==> config.mk <==
export PLATFORM = asap7
export DESIGN_NAME = register_scoreboard_flat
export DESIGN_NICKNAME = d
export VERILOG_FILES = /design/src/rtl/register_scoreboard_if.sv /design/src/rtl/register_scoreboard.sv /design/src/flat_wrapper.sv
export SDC_FILE = /design/constraint.sdc
export NUM_CORES = 1
export LEC_CHECK = 0
export BUFFER_PORTS_ARGS = -buffer_cell BUFx2_ASAP7_75t_R
export CAP_MARGIN = 10
export CORE_MARGIN = 1
export CORE_UTILIZATION = 47
export CORNER = BC
export DETAILED_ROUTE_END_ITERATION = 7
export GPL_TIMING_DRIVEN = 1
export HOLD_SLACK_MARGIN = 3.0
export PLACE_DENSITY_LB_ADDON = 0.25
export SYNTH_ARGS = -nofsm -noshare
export SYNTH_HDL_FRONTEND = slang
export SYNTH_SLANG_ARGS = --single-unit
==> constraint.sdc <==
# times in ps, capacitances in fF
create_clock -name clock -period 505 [get_ports clock]
set_input_delay 101 -clock clock [delete_from_list [all_inputs] [get_ports clock]]
set_output_delay 101 -clock clock [all_outputs]
set_load 10 [all_outputs]
==> src/rtl/register_scoreboard_if.sv <==
// Decode/retire/flush handshake and zero-fill write port of the issue scoreboard.
// The master drives the pipeline side; the slave is the scoreboard.
interface register_scoreboard_if #(
    parameter int ADDR_WIDTH = 5
);
    logic                  decode_valid;
    logic [ADDR_WIDTH-1:0] decode_rs;
    logic [ADDR_WIDTH-1:0] decode_rt;
    logic [ADDR_WIDTH-1:0] decode_rd;
    logic                  decode_writes;
    logic                  retire_valid;
    logic [ADDR_WIDTH-1:0] retire_address;
    logic                  flush;
    logic                  issue;
    logic                  stall;
    logic                  ready;
    logic                  clear_write_enable;
    logic [ADDR_WIDTH-1:0] clear_write_address;
    logic [31:0]           clear_write_value;
    logic                  inflight_any;
    logic                  underflow_error;

    modport master (
        output decode_valid, decode_rs, decode_rt, decode_rd, decode_writes,
        output retire_valid, retire_address, flush,
        input  issue, stall, ready, clear_write_enable, clear_write_address,
        input  clear_write_value, inflight_any, underflow_error
    );

    modport slave (
        input  decode_valid, decode_rs, decode_rt, decode_rd, decode_writes,
        input  retire_valid, retire_address, flush,
        output issue, stall, ready, clear_write_enable, clear_write_address,
        output clear_write_value, inflight_any, underflow_error
    );
endinterface

==> src/rtl/register_scoreboard.sv <==
// Issue scoreboard: zero-fills registers 1..NUM_REGS-1 after reset, then tracks
// pending destination writes and stalls decode on RAW hazards or a full WAW counter.
module register_scoreboard #(
    parameter int NUM_REGS    = 32,
    parameter int ADDR_WIDTH  = 5,
    parameter int COUNT_WIDTH = 2
) (
    input logic                  clock,
    input logic                  reset,
    register_scoreboard_if.slave sb
);
    typedef enum logic {CLEAR, RUN} state_t;

    localparam logic [COUNT_WIDTH-1:0] COUNT_MAX = '1;
    localparam logic [ADDR_WIDTH:0]    LAST_REG  = (ADDR_WIDTH+1)'(NUM_REGS - 1);

    state_t                  state;
    logic [ADDR_WIDTH:0]     fill_ptr;
    logic [COUNT_WIDTH-1:0]  count [NUM_REGS];
    logic                    clear_we_q;
    logic [ADDR_WIDTH-1:0]   clear_addr_q;
    logic                    ready_q;
    logic                    underflow_q;

    logic hazard;
    logic waw_full;
    logic issue_c;
    logic inflight_c;

    // Decisions use registered counts only, so a same-cycle retire never releases a stall.
    always_comb begin
        hazard   = ((sb.decode_rs != '0) && (count[sb.decode_rs] != '0)) ||
                   ((sb.decode_rt != '0) && (count[sb.decode_rt] != '0));
        waw_full = sb.decode_writes && (sb.decode_rd != '0) &&
                   (count[sb.decode_rd] == COUNT_MAX);
        issue_c  = (state == RUN) && sb.decode_valid && !hazard && !waw_full && !sb.flush;
        inflight_c = 1'b0;
        for (int r = 0; r < NUM_REGS; r++) begin
            inflight_c = inflight_c | (count[r] != '0);
        end
    end

    assign sb.issue               = issue_c;
    assign sb.stall               = sb.decode_valid && !issue_c;
    assign sb.ready               = ready_q;
    assign sb.clear_write_enable  = clear_we_q;
    assign sb.clear_write_address = clear_addr_q;
    assign sb.clear_write_value   = 32'd0;
    assign sb.inflight_any        = inflight_c;
    assign sb.underflow_error     = underflow_q;

    always_ff @(posedge clock or posedge reset) begin
        if (reset) begin
            state        <= CLEAR;
            fill_ptr     <= (ADDR_WIDTH+1)'(1);
            clear_we_q   <= 1'b0;
            clear_addr_q <= '0;
            ready_q      <= 1'b0;
            underflow_q  <= 1'b0;
            for (int r = 0; r < NUM_REGS; r++) begin
                count[r] <= '0;
            end
        end else begin
            case (state)
                CLEAR: begin
                    if (fill_ptr <= LAST_REG) begin
                        clear_we_q   <= 1'b1;
                        clear_addr_q <= fill_ptr[ADDR_WIDTH-1:0];
                        fill_ptr     <= fill_ptr + 1'b1;
                    end else begin
                        clear_we_q   <= 1'b0;
                        clear_addr_q <= '0;
                        ready_q      <= 1'b1;
                        state        <= RUN;
                    end
                end
                RUN: begin
                    if (sb.flush) begin
                        for (int r = 0; r < NUM_REGS; r++) begin
                            count[r] <= '0;
                        end
                    end else begin
                        // Register 0 is never tracked; simultaneous inc and dec cancel.
                        for (int r = 1; r < NUM_REGS; r++) begin
                            if ((issue_c && sb.decode_writes && (sb.decode_rd == ADDR_WIDTH'(r))) &&
                                !(sb.retire_valid && (sb.retire_address == ADDR_WIDTH'(r)) &&
                                  (count[r] != '0))) begin
                                count[r] <= count[r] + COUNT_WIDTH'(1);
                            end else if (!(issue_c && sb.decode_writes &&
                                           (sb.decode_rd == ADDR_WIDTH'(r))) &&
                                         (sb.retire_valid && (sb.retire_address == ADDR_WIDTH'(r)) &&
                                          (count[r] != '0))) begin
                                count[r] <= count[r] - COUNT_WIDTH'(1);
                            end
                        end
                        if (sb.retire_valid && (sb.retire_address != '0) &&
                            (count[sb.retire_address] == '0)) begin
                            underflow_q <= 1'b1;
                        end
                    end
                end
            endcase
        end
    end
endmodule

==> src/flat_wrapper.sv <==
// flat-port wrapper written by rule: the top's interface ports become plain ports
module register_scoreboard_flat 
#(
    parameter int NUM_REGS    = 32,
    parameter int ADDR_WIDTH  = 5,
    parameter int COUNT_WIDTH = 2
)
  (clock, reset, sb_decode_valid, sb_decode_rs, sb_decode_rt, sb_decode_rd, sb_decode_writes, sb_retire_valid, sb_retire_address, sb_flush, sb_issue, sb_stall, sb_ready, sb_clear_write_enable, sb_clear_write_address, sb_clear_write_value, sb_inflight_any, sb_underflow_error);
  register_scoreboard_if #(.ADDR_WIDTH(ADDR_WIDTH)) sb_i ();
  input logic clock;
  input logic reset;
  input wire logic [$bits(sb_i.decode_valid)-1:0] sb_decode_valid;
  input wire logic [$bits(sb_i.decode_rs)-1:0] sb_decode_rs;
  input wire logic [$bits(sb_i.decode_rt)-1:0] sb_decode_rt;
  input wire logic [$bits(sb_i.decode_rd)-1:0] sb_decode_rd;
  input wire logic [$bits(sb_i.decode_writes)-1:0] sb_decode_writes;
  input wire logic [$bits(sb_i.retire_valid)-1:0] sb_retire_valid;
  input wire logic [$bits(sb_i.retire_address)-1:0] sb_retire_address;
  input wire logic [$bits(sb_i.flush)-1:0] sb_flush;
  output wire logic [$bits(sb_i.issue)-1:0] sb_issue;
  output wire logic [$bits(sb_i.stall)-1:0] sb_stall;
  output wire logic [$bits(sb_i.ready)-1:0] sb_ready;
  output wire logic [$bits(sb_i.clear_write_enable)-1:0] sb_clear_write_enable;
  output wire logic [$bits(sb_i.clear_write_address)-1:0] sb_clear_write_address;
  output wire logic [$bits(sb_i.clear_write_value)-1:0] sb_clear_write_value;
  output wire logic [$bits(sb_i.inflight_any)-1:0] sb_inflight_any;
  output wire logic [$bits(sb_i.underflow_error)-1:0] sb_underflow_error;
  assign sb_i.decode_valid = sb_decode_valid;
  assign sb_i.decode_rs = sb_decode_rs;
  assign sb_i.decode_rt = sb_decode_rt;
  assign sb_i.decode_rd = sb_decode_rd;
  assign sb_i.decode_writes = sb_decode_writes;
  assign sb_i.retire_valid = sb_retire_valid;
  assign sb_i.retire_address = sb_retire_address;
  assign sb_i.flush = sb_flush;
  assign sb_issue = sb_i.issue;
  assign sb_stall = sb_i.stall;
  assign sb_ready = sb_i.ready;
  assign sb_clear_write_enable = sb_i.clear_write_enable;
  assign sb_clear_write_address = sb_i.clear_write_address;
  assign sb_clear_write_value = sb_i.clear_write_value;
  assign sb_inflight_any = sb_i.inflight_any;
  assign sb_underflow_error = sb_i.underflow_error;
  register_scoreboard #(.NUM_REGS(NUM_REGS), .ADDR_WIDTH(ADDR_WIDTH), .COUNT_WIDTH(COUNT_WIDTH)) u_core (.clock(clock), .reset(reset), .sb(sb_i));
endmodule
# Word-level counts from Yosys, hierarchy flattened
# Index checks and enable logic that the tools add are counted.
[op_classes]
add_sub_neg = 63
mul = 0
div_mod_pow = 0
order_cmp = 5
n_eq_ne = 63
shift = 0
mux = 79
bitwise_logic = 37
n_reduce_logical = 337
[ops]
columns = ["op", "n"]
rows = [
  ["$logic_and A1 B1 Y1", 167],
  ["$eq A5 B5 Y1 const B", 32],
  ["$mux W2", 70],
  ["$reduce_bool A3 Y1", 31],
  ["$eq A5 B4 Y1 const B", 16],
  ["$logic_not A1 Y1", 66],
  ["$reduce_and A2 Y1", 33],
  ["$reduce_bool A2 Y1", 33],
  ["$add A2 B1 Y2 const B", 31],
  ["$mux W62", 1],
  ["$sub A2 B1 Y2 const B", 31],
  ["$bmux W2 S5", 4],
  ["$eq A5 B3 Y1 const B", 8],
  ["$or A1 B1 Y1", 30],
  ["$ge A6 B6 Y1 const B", 4],
  ["$not A5 Y6", 4],
  ["$eq A5 B2 Y1 const B", 4],
  ["$reduce_bool A5 Y1", 4],
  ["$eq A5 B1 Y1 const B", 2],
  ["$add A6 B1 Y6 const B", 1],
  ["$le A6 B5 Y1 const B", 1],
  ["$mux W5", 1],
  ["$mux W1", 3],
  ["$not A1 Y1", 3],
  ["4 further kinds", 4],
]
[totals]
register_bits = 77
latch_bits = 0
ram_bits = 0
romBits = 0
mem_count = 0

# Depth between registers and ports, before layout
# Gate-level depths: netlist of run 1.
[depth]
depth_word = 31
depth_mapped = 13
mapped_depth_nobuf = 9

# Worst setup path before layout of run 1
# No wires, ideal clock.
[synth_path]
path_kind = "input -> output"
startpoint = "input sb_decode_rs[1]"
endpoint = "output sb_issue"
arrival_time_ps = 319.7
t_required_ps = 404.0
path_slack_ps = 84.3
stages = 11
path_cell_list = "BUFx3 -> BUFx4f -> AND3x1 -> AOI211x1 -> AOI211x1 -> OA31x2 -> AOI22x1 -> OR4x1 -> BUFx3 -> BUFx4f -> NOR2x1"
[synth_between]
elab_chain_cells = 11
word_cells_on_any_way = 12
[synth_lines]
columns = ["item", "line_no", "text"]
rows = [
  ["start: declaration", "flat_wrapper.sv:13", "input wire logic [$bits(sb_i.decode_rs)-1:0] sb_decode_rs;"],
  ["$not A5 Y6 (not written as such)", "register_scoreboard.sv:32", "hazard = ((sb.decode_rs != '0) && (count[sb.decode_rs] != '0)) ||"],
  ["$bmux W2 S5", "register_scoreboard.sv:32", ""],
  ["$mux W2 (not written as such) (2 in a row)", "register_scoreboard.sv:32", ""],
  ["$reduce_bool A2 Y1", "register_scoreboard.sv:32", ""],
  ["$logic_and A1 B1 Y1 *", "register_scoreboard.sv:32", ""],
  ["$logic_or A1 B1 Y1 *", "register_scoreboard.sv:32", ""],
  ["$logic_not A1 Y1 *", "register_scoreboard.sv:36", "issue_c = (state == RUN) && sb.decode_valid && !hazard && !waw_full && !sb.flush;"],
  ["$logic_and A1 B1 Y1 * (3 in a row)", "register_scoreboard.sv:36", ""],
  ["end: declaration", "flat_wrapper.sv:20", "output wire logic [$bits(sb_i.issue)-1:0] sb_issue;"],
]
# Every way passes the cells marked *; elsewhere a longest branch is shown, timed or not. The select of a mux whose other input is x is not followed.

# Final worst setup path of run 1
[layout_path]
startpoint = "input sb_decode_rd[1]"
endpoint = "output sb_stall"
[layout_between]
elab_chain_cells = 11
word_cells_on_any_way = 13
[layout_lines]
columns = ["item", "line_no", "text"]
rows = [
  ["start: declaration", "flat_wrapper.sv:15", "input wire logic [$bits(sb_i.decode_rd)-1:0] sb_decode_rd;"],
  ["$not A5 Y6 (not written as such)", "register_scoreboard.sv:35", "(count[sb.decode_rd] == COUNT_MAX);"],
  ["$bmux W2 S5", "register_scoreboard.sv:35", ""],
  ["$mux W2 (not written as such) (2 in a row)", "register_scoreboard.sv:35", ""],
  ["$eq A2 B2 Y1", "register_scoreboard.sv:35", ""],
  ["$logic_and A1 B1 Y1 *", "register_scoreboard.sv:34", "waw_full = sb.decode_writes && (sb.decode_rd != '0) &&"],
  ["$logic_not A1 Y1 *", "register_scoreboard.sv:36", ""],
  ["$logic_and A1 B1 Y1 * (2 in a row)", "register_scoreboard.sv:36", ""],
  ["$logic_not A1 Y1 *", "register_scoreboard.sv:44", "assign sb.stall = sb.decode_valid && !issue_c;"],
  ["$logic_and A1 B1 Y1 *", "register_scoreboard.sv:44", ""],
  ["end: declaration", "flat_wrapper.sv:21", "output wire logic [$bits(sb_i.stall)-1:0] sb_stall;"],
]
# Marked as above.

==> flow_summary.json, run 1 <==
{
  "finalCritPeriodShare": 0.942,
  "fin_area_um2": 127,
  "setup_ws_ps": 29.5,
  "clock_latency_ps": 52,
  "slew_violations": 0,
  "ir_worst_vdd_v": 0.00175,
  "gp_congestion": 0.639,
  "clock-sinks": 77,
  "hold_class": "register to register",
  "place_area_um2": 125,
  "portBuffers": 36,
  "end_kind": "primary output",
  "rsz0062_at_grt": "false",
  "final.setup_skew_ps": 5.33,
  "synth_largest_area_cell": "DFFASRHQNx1",
  "ant_nets": 0,
  "path_clk_slew_ps": 28,
  "dpl_worst_slack_ps": 38.5,
  "nNetsFinal": 1077,
  "tightest_slew_ps": 223,
  "syn_area_per_cell_um2": 0.122,
  "holdBufCountCts": 0,
  "start_util": 0.477,
  "cts_setup_buffers": 0,
  "wl_per_cell_um": 2.81,
  "start_kind": "input pin",
  "overflow": 0,
  "cp_max_fo": 32,
  "n_antenna_cell": 0,
  "synth_cell_type_count": 47,
  "drt-vias-per-instance": 8.74,
  "drtIter0Drc": 244,
  "synthesis.area_um2": 122,
  "die_x_um": 18.1,
  "drc": 0,
  "grt_pass1_wl_um": 4900,
  "arrival_ps": 375,
  "synth-seq-cells": 77,
  "syn-instance-count": 1004,
  "period_needed_ps": 475,
  "hpwlAfterDp_um": 2390,
  "synth.top_cell.area_share": 0.239,
  "via_count": 10300,
  "worstSetupPathType": "input pin to primary output",
  "pin_count": 69,
  "hold_viol": 0,
  "p_total_uw": 487,
  "route.m3.wl_um": 1640,
  "finalSetupTns_ps": 0,
  "grt_start_max_net_pins": 58,
  "ctsResizeCount": 0,
  "clk_path_buf_depth": 2,
  "drt-m2-wl_um": 1160,
  "grt_pass1_vias": 8686,
  "cellPowerDensity_nw_per_um2": 3830,
  "leakagePower_nw": 70.0,
  "cts_inserted_buffers": 9,
  "grt_usage": 0.120,
  "whs_ps": 37.8,
  "drt_wl_total_um": 3300,
  "setup_viol": 0,
  "row_count": 59,
  "synth_ff_type": "DFFASRHQNx1",
  "core_um2": 256,
  "outcome": "finished, final reports clean",
  "first_pass_iters": 4,
  "slew_headroom": 0.303,
  "root_buffer": "BUFx4",
  "synthTopCellsByArea": "DFFASRHQNx1 24%, NAND2x1 6.7%, AND3x1 6.5%",
  "seq_area_frac_synth": 0.239,
  "dieArea_um2": 329,
  "max_freq_mhz": 2100,
  "async_flop_share": 1.00,
  "maxCapViolations": 0,
  "required_ps": 404,
  "yosysWarnings": 1,
  "die_h_um": 18.1,
  "htree_levels": 3,
  "wl_m4_um": 391,
  "areaGrowthSynthToFinish_pct": 3.96,
  "drive_above_1_share": 0.269,
  "cts_tree": "done"
}
flip-flops by register name, indices dropped and copies added, names as in the netlist:
signal                         count
u_core.count                      62
u_core.fill_ptr                    6
u_core.sb.clear_write_address      5
u_core.sb.clear_write_enable       1
u_core.sb.ready                    1
u_core.sb.underflow_error          1
u_core.state                       1
cell usage in the layout (no fill, tap or decap), types with 12 or more instances in the layout:
cell	count
TIELOx1	32
OR4x1	18
DFFASRHQNx1	77
AO221x1	22
NOR2x1	20
NAND2x1	93
NAND3x1	31
INVx1	87
OA211x2	45
OAI21x1	36
TIEHIx1	77
BUFx2	36
OR5x1	37
OA21x2	48
OAI22x1	19
XNOR2x2	22
AND5x1	14
OR2x2	23
AND2x2	44
AND4x1	12
AND3x1	91
AOI21x1	15
AO21x1	26
XOR2x2	17
OR3x1	34
AOI211x1	17
synthesized netlist by cell type (4+ instances only):
library cell / number
AND2x2: 44
AND3x1: 91
AND4x1: 12
AND5x1: 14
AO21x1: 26
AO221x1: 22
AO22x1: 8
AOI211x1: 17
AOI21x1: 15
BUFx2: 97
BUFx3: 12
BUFx4f: 4
BUFx6f: 4
DFFASRHQNx1: 77
INVx1: 88
NAND2x1: 93
NAND3x1: 31
NOR2x1: 20
OA211x2: 45
OA21x2: 48
OA31x2: 6
OAI21x1: 36
OAI22x1: 19
OR2x2: 23
OR3x1: 34
OR4x1: 18
OR5x1: 37
XNOR2x2: 22
XOR2x2: 17
kinds of logic (layout without fill, tap and decap cells):
logic type      Yosys count  count (layout)  synth area share
xor+xnor                 40              40            0.0526
other cells               2             109          0.000715
buf+inv                 207             152             0.108
flops                    77              77             0.239
compound gates          258             258             0.265
simple gates            420             420             0.336
worst paths after layout:
check,start,end,slack [ps],cells past startpoint
worst max-delay path,sb_decode_rd[1],sb_stall,30,9
worst min-delay path,u_core.sb.clear_write_address[1]$_DFFE_PP0N_,u_core.sb.clear_write_address[1]$_DFFE_PP0N_,38,1
worst max register to register,u_core.count[40]$_DFFE_PP0P_,u_core.count[20]$_DFFE_PP0P_,138,10
worst min register to register,u_core.sb.clear_write_address[1]$_DFFE_PP0N_,u_core.sb.clear_write_address[1]$_DFFE_PP0N_,38,1
max in group asynchronous,reset,u_core.count[40]$_DFFE_PP0P_,336,3
min in group asynchronous,reset,u_core.sb.underflow_error$_DFFE_PP0P_,85,2
metal layers:
metal,global-route usage,vias up,share of wire
M1,-,3587,-
M4,0.0244,96,0.12
M5,0.0269,0,0.032
M7,0,-,0
M2,0.286,5712,0.35
M6,0,0,0
M3,0.246,870,0.50
area by class of cell:
cell class / count / area (um2)
fillers: 1381 / 129
flip-flops and latches: 77 / 29.2
well taps: 118 / 3.44
repair buffers: 46 / 3.56
clock inverters: 7 / 1.40
multi-input cells: 718 / 79.9
clock buffers: 9 / 0.919
inverters: 90 / 3.99
tie cells: 109 / 4.77
stage by stage:
stage / utilization / std cells
after floorplan: - / 1111
after global placement: 0.487 / 1158
after detailed placement: 0.487 / 1158
after CTS: 0.496 / 1174
after global routing: 0.496 / 1174
final: 0.496 / 1174
power by group:
part / leakage [nW] / switching, mW / internal, mW
clock network: 1.31 / 0.106 / 0.0557
logic: 60.9 / 0.122 / 0.0602
registers: 7.80 / 0.00898 / 0.135
critical path, cell delays in order:
cell and delay (ps):
BUFx2 40, INVx1 43, AO21x1 22, OAI22x1 9, OA211x2 25, OA21x2 34, OR4x1 39, OA21x2 21
BUFx2 25
Note: power is estimated with default switching activity, not from simulation.
==> run 2: changes to the inputs <==
CORE_UTILIZATION = 53   (was 47)
PLACE_DENSITY = 0.72   (was unset)
PLACE_DENSITY_LB_ADDON = unset   (was 0.25)
==> run 2 against run 1 <==
Routed wire length down 3.5%. Combinational power about the same. Non-clock buffer count unchanged. Total power fell by 2.2%. Clock-buffer cell count stayed put.
==> flow_summary.json, run 2 (synthesis gave the netlist of run 1 again) <==
{
  "hpwlAfterDp_um": 2360,
  "crit_path_top_delay_cell": "BUFx2",
  "finalSetupTns_ps": 0,
  "grt_pass1_vias": 8551,
  "die_h_um": 17.2,
  "finalCritPeriodShare": 0.928,
  "switching_share": 0.479,
  "power_frac_clock": 0.319,
  "leakagePower_nw": 70.0,
  "drtIter0Drc": 316,
  "slew_violations": 0,
  "end_kind": "primary output",
  "final.setup_skew_ps": 4.85,
  "drc": 0,
  "ant_nets": 0,
  "drt_wl_total_um": 3180,
  "dieArea_um2": 295,
  "num-fill-cells": 1309,
  "max_freq_mhz": 2130,
  "core_um2": 225,
  "path_clk_slew_ps": 24,
  "ir_worst_vdd_v": 0.00194,
  "cellPowerDensity_nw_per_um2": 3760,
  "worstSetupPathType": "input pin to primary output",
  "slew_headroom": 0.427,
  "arrival_ps": 367,
  "row_count": 55,
  "critPathBufInv": 3,
  "final_cell_mix": "93 x NAND2x1, 91 x AND3x1, 87 x INVx1",
  "place_area_um2": 125,
  "root_buffer": "BUFx4",
  "overflow": 0,
  "wl_per_cell_um": 2.73,
  "rsz0062_at_grt": "false",
  "gp_congestion": 0.627,
  "crit_path_cell_trace": "BUFx2 > INVx1 > AO21x1 > OAI22x1 > OA211x2 > OA21x2 > OR4x1 > OA21x2 > BUFx2",
  "final_common_cell": "NAND2x1",
  "wl_m4_um": 393,
  "clk_path_buf_depth": 2,
  "post-route-util": 0.564,
  "ctsResizeCount": 0,
  "hold_class": "register to register",
  "cts_tree": "done",
  "switchingPower_uw": 228,
  "outcome": "finished, final reports clean",
  "start_util": 0.545,
  "path_delay_family": "compound AO/OA/AOI/OAI gates",
  "cp_max_fo": 32,
  "grt_pass1_wl_um": 4750,
  "drt-vias-per-instance": 8.58,
  "setup_viol": 0,
  "start_kind": "input pin",
  "power.share.sequential": 0.301,
  "via_count": 10000,
  "required_ps": 404,
  "largest_reg_flops": 62,
  "clock_latency_ps": 51,
  "fin_area_um2": 127,
  "pin_count": 69,
  "grt_start_max_net_pins": 58,
  "die_x_um": 17.2,
  "htree_levels": 3,
  "hold_viol": 0,
  "grt_usage": 0.126,
  "areaGrowthSynthToFinish_pct": 3.53,
  "p_comb_frac": 0.380,
  "first_pass_iters": 4,
  "maxCapViolations": 0,
  "tightest_slew_ps": 183,
  "cts_setup_buffers": 0,
  "drt-m2-wl_um": 1070,
  "nNetsFinal": 1077,
  "top_register": "u_core.count",
  "cp_slowest_stage_delay_ps": 42,
  "holdBufCountCts": 0,
  "n_antenna_cell": 0,
  "drive_above_1_share": 0.269,
  "clock-sinks": 77,
  "portBuffers": 36,
  "route.m3.wl_um": 1620,
  "cts_inserted_buffers": 9,
  "intPower_uw": 248,
  "period_needed_ps": 468
}
[run 2: cell count changes in the layout (fill, tap and decap cells not counted)]
cell and delta:
CKINVDCx5p33 -1, INVx3 +2, INVx4 +1, INVx5 -2
[run 2: routing by layer]
| metal | part of all wire | up-vias | track usage |
|---|---|---|---|
| M1 | - | 3586 | - |
| M2 | 0.34 | 5482 | 0.289 |
| M3 | 0.51 | 822 | 0.267 |
| M4 | 0.12 | 113 | 0.0262 |
| M5 | 0.029 | 4 | 0.0293 |
| M6 | 0.0016 | 0 | 0 |
| M7 | 0 | - | 0 |
[run 2: final cells by class]
type | instances | area (um2) | share of cell area
Sequential cell | 77 | 29.2 | 0.231
Clock buffer | 9 | 0.919 | 0.00725
Timing Repair Buffer | 46 | 3.56 | 0.0281
Inverter | 90 | 3.99 | 0.0316
Clock inverter | 7 | 1.11 | 0.00875
Tie cell | 109 | 4.77 | 0.0377
Tap cell | 110 | 3.21 | 0.0253
Multi-Input combinational cell | 718 | 79.9 | 0.631
[run 2: final timing paths]
kind / depth (start not counted) / startpoint / slack (ps) / end
hold reg to reg: 1 / u_core.sb.clear_write_address[2]$_DFFE_PP0N_ / 38 / u_core.sb.clear_write_address[2]$_DFFE_PP0N_
min in group asynchronous: 2 / reset / 90 / u_core.sb.clear_write_address[3]$_DFFE_PP0N_
setup / recovery: 9 / sb_decode_rd[1] / 37 / sb_stall
max in group asynchronous: 3 / reset / 326 / u_core.count[57]$_DFFE_PP0P_
hold / removal: 1 / u_core.sb.clear_write_address[2]$_DFFE_PP0N_ / 38 / u_core.sb.clear_write_address[2]$_DFFE_PP0N_
setup reg to reg: 10 / u_core.count[40]$_DFFE_PP0P_ / 143 / u_core.count[20]$_DFFE_PP0P_
[run 2: through the flow]
step	worst slack, ps	instances	power [mW]	hold WS [ps]
5_1_grt	35.8	1166	0.490	39.0
3_5_place_dp	45.0	1150	0.325	37.7
3_3_place_gp	48.2	1150	0.325	37.1
6_report	36.5	1166	0.476	37.7
4_1_cts	44.8	1166	0.476	37.8
2_1_floorplan	84.3	1111	0.313	35.9
[run 2: power groups by stage]
stage | combinational (mW) | clock (mW) | sequential [mW]
global placement | 0.177 | 0 | 0.148
floorplan | 0.170 | 0 | 0.143
detailed placement | 0.178 | 0 | 0.148
finish | 0.181 | 0.152 | 0.143
global route | 0.186 | 0.160 | 0.144
CTS | 0.178 | 0.155 | 0.143
==> run 3: changes to the inputs <==
ABC_AREA = 1   (was unset)
CORE_ASPECT_RATIO = 1.2   (was unset)
==> run 3 against run 2 <==
Cell count grew 25%. Fmax is 2.7% higher. Sequential power up 79%. Sequential share of layout area down 3.5 points. Setup slack better by 12 ps. Clock skew shrank 0.68 ps. Routed wire length grew 3.9%. Critical path type unchanged.
==> flow_summary.json, run 3 <==
{
  "tightest_slew_ps": 271,
  "crit_path_cell_trace": "BUFx2 > INVx5 > NOR2x2 > AOI22x1 > AOI21x1 > NOR2x1 > NAND2x1 > NAND2x2 > NAND3x1 > NOR2x2 > BUFx2",
  "clk_path_buf_depth": 2,
  "ant_nets": 0,
  "slew_violations": 0,
  "drtIter0Drc": 155,
  "htree_levels": 3,
  "holdBufCountCts": 0,
  "finalSetupTns_ps": 0,
  "synth-seq-cells": 77,
  "whs_ps": 37.7,
  "synthesis.area_um2": 141,
  "pin_count": 69,
  "path_clk_slew_ps": 22,
  "crit_path_top_delay_cell": "NOR2x2",
  "arrival_ps": 355,
  "ir_worst_vdd_v": 0.00173,
  "syn_area_per_cell_um2": 0.114,
  "fin_area_um2": 149,
  "cts_setup_buffers": 0,
  "max_freq_mhz": 2190,
  "clock_latency_ps": 52,
  "clock-sinks": 77,
  "slew_headroom": 0.152,
  "wl_m4_um": 318,
  "end_kind": "primary output",
  "place_area_um2": 147,
  "n_antenna_cell": 0,
  "row_count": 65,
  "wl_per_cell_um": 2.27,
  "final.setup_skew_ps": 4.17,
  "dieArea_um2": 336,
  "outcome": "finished, final reports clean",
  "hpwlAfterDp_um": 2490,
  "cellPowerDensity_nw_per_um2": 5730,
  "period_needed_ps": 456,
  "drive_above_1_share": 0.157,
  "async_flop_share": 1.00,
  "cp_slowest_stage_delay_ps": 37,
  "synth_largest_area_cell": "DFFASRHQNx1",
  "seq_area_frac_synth": 0.207,
  "cts_tree": "done",
  "leakagePower_nw": 79.0,
  "portBuffers": 36,
  "drc": 0,
  "ys_top_cells_by_count": "181 x NAND2x1, 160 x OAI21x1, 158 x INVx1",
  "root_buffer": "BUFx4",
  "overflow": 0,
  "maxCapViolations": 0,
  "synth_cell_type_count": 40,
  "finalCritPeriodShare": 0.903,
  "largest_reg_flops": 62,
  "drt-m2-wl_um": 1100,
  "die_h_um": 19.9,
  "final_common_cell": "NAND2x1",
  "setup_viol": 0,
  "yosysMostFrequentCell": "NAND2x1",
  "hold_class": "register to register",
  "syn-instance-count": 1236,
  "top_register": "u_core.count",
  "grt_usage": 0.122,
  "ctsResizeCount": 0,
  "final_cell_mix": "181 x NAND2x1, 160 x OAI21x1, 155 x INVx1",
  "first_pass_iters": 4,
  "nNetsFinal": 1346,
  "core_um2": 261,
  "start_util": 0.542,
  "cp_max_fo": 24,
  "drt-vias-per-instance": 7.36,
  "start_kind": "input pin",
  "required_ps": 404,
  "via_count": 10700,
  "areaGrowthSynthToFinish_pct": 5.51,
  "grt_start_max_net_pins": 73,
  "synth.top_cell.area_share": 0.207,
  "yosysWarnings": 1,
  "gp_congestion": 0.607,
  "die_x_um": 16.9,
  "hold_viol": 0,
  "worstSetupPathType": "input pin to primary output",
  "cts_inserted_buffers": 9,
  "grt_pass1_vias": 10000,
  "grt_pass1_wl_um": 5160,
  "synth_ff_type": "DFFASRHQNx1",
  "route.m3.wl_um": 1790,
  "rsz0062_at_grt": "false",
  "synthTopCellsByArea": "DFFASRHQNx1 21%, OAI21x1 13%, NAND2x1 11%",
  "drt_wl_total_um": 3300
}
run 3: changes by cell type in the layout (fill, tap and decap cells not counted), sizes merged, moves of 37 or more:
cell   previous run  this run
OAI21            36       160
NAND2            94       184
NOR2             20       106
INV              95       166
AOI21            15        76
OA211            45         1
OA21             48        11
run 3: worst paths after layout:
check,startpoint,to,slack [ps],cells past startpoint
worst max-delay path,sb_decode_rd[0],sb_issue,49,11
worst min register to register,u_core.sb.underflow_error$_DFFE_PP0P_,u_core.sb.underflow_error$_DFFE_PP0P_,38,1
worst min-delay path,u_core.sb.underflow_error$_DFFE_PP0P_,u_core.sb.underflow_error$_DFFE_PP0P_,38,1
max in group asynchronous,reset,u_core.count[37]$_DFFE_PP0P_,330,3
min in group asynchronous,reset,u_core.count[21]$_DFFE_PP0P_,79,2
worst max register to register,u_core.count[22]$_DFFE_PP0P_,u_core.count[8]$_DFFE_PP0P_,142,14
run 3: worst max-delay path: cells and delay by family:
family,cells,cell delay [ps]
buffers and inverters,3,91
AO/OA/AOI/OAI,2,25
AND/OR/NAND/NOR,6,123
run 3: cells by family (layout without fill, tap and decap cells):
group,count (synthesis),in the layout,synth area share
AO/OA/AOI/OAI,309,309,0.255
XOR/XNOR,35,35,0.0397
buffers and inverters,243,225,0.0979
flip-flops,77,77,0.207
other,2,109,0.000619
AND/OR/NAND/NOR,570,570,0.400
run 3: power breakdown:
| part | internal [mW] | switching [mW] |
|---|---|---|
| combinational | 0.163 | 0.270 |
| clock | 0.0661 | 0.0998 |
| sequential | 0.205 | 0.0507 |
| total | 0.434 | 0.421 |
run 3: routing by layer:
metal	track usage	up-vias	share of wire
M1	-	4087	-
M4	0.0249	79	0.096
M2	0.256	5948	0.33
M5	0.0284	0	0.029
M7	0	-	0
M6	0	0	0
M3	0.275	594	0.54
run 3: layout make-up:
class	instances	area [um2]
Fill cell	1506	112
Multi-Input combinational cell	914	98.2
Sequential cell	77	29.2
Inverter	161	7.19
Tie cell	109	4.77
Timing Repair Buffer	48	3.91
Tap cell	130	3.79
Clock buffer	10	1.15
Clock inverter	6	0.846
run 3: per-stage QoR:
stage	std cells	setup slack, ps	power (mW)	utilization
after global placement	1439	49.7	0.685	0.564
after detailed placement	1439	48.3	0.688	0.564
after global routing	1455	40.5	0.881	0.572
after floorplan	1343	91.7	0.643	-
after CTS	1455	55.3	0.851	0.572
final	1455	48.8	0.855	0.572
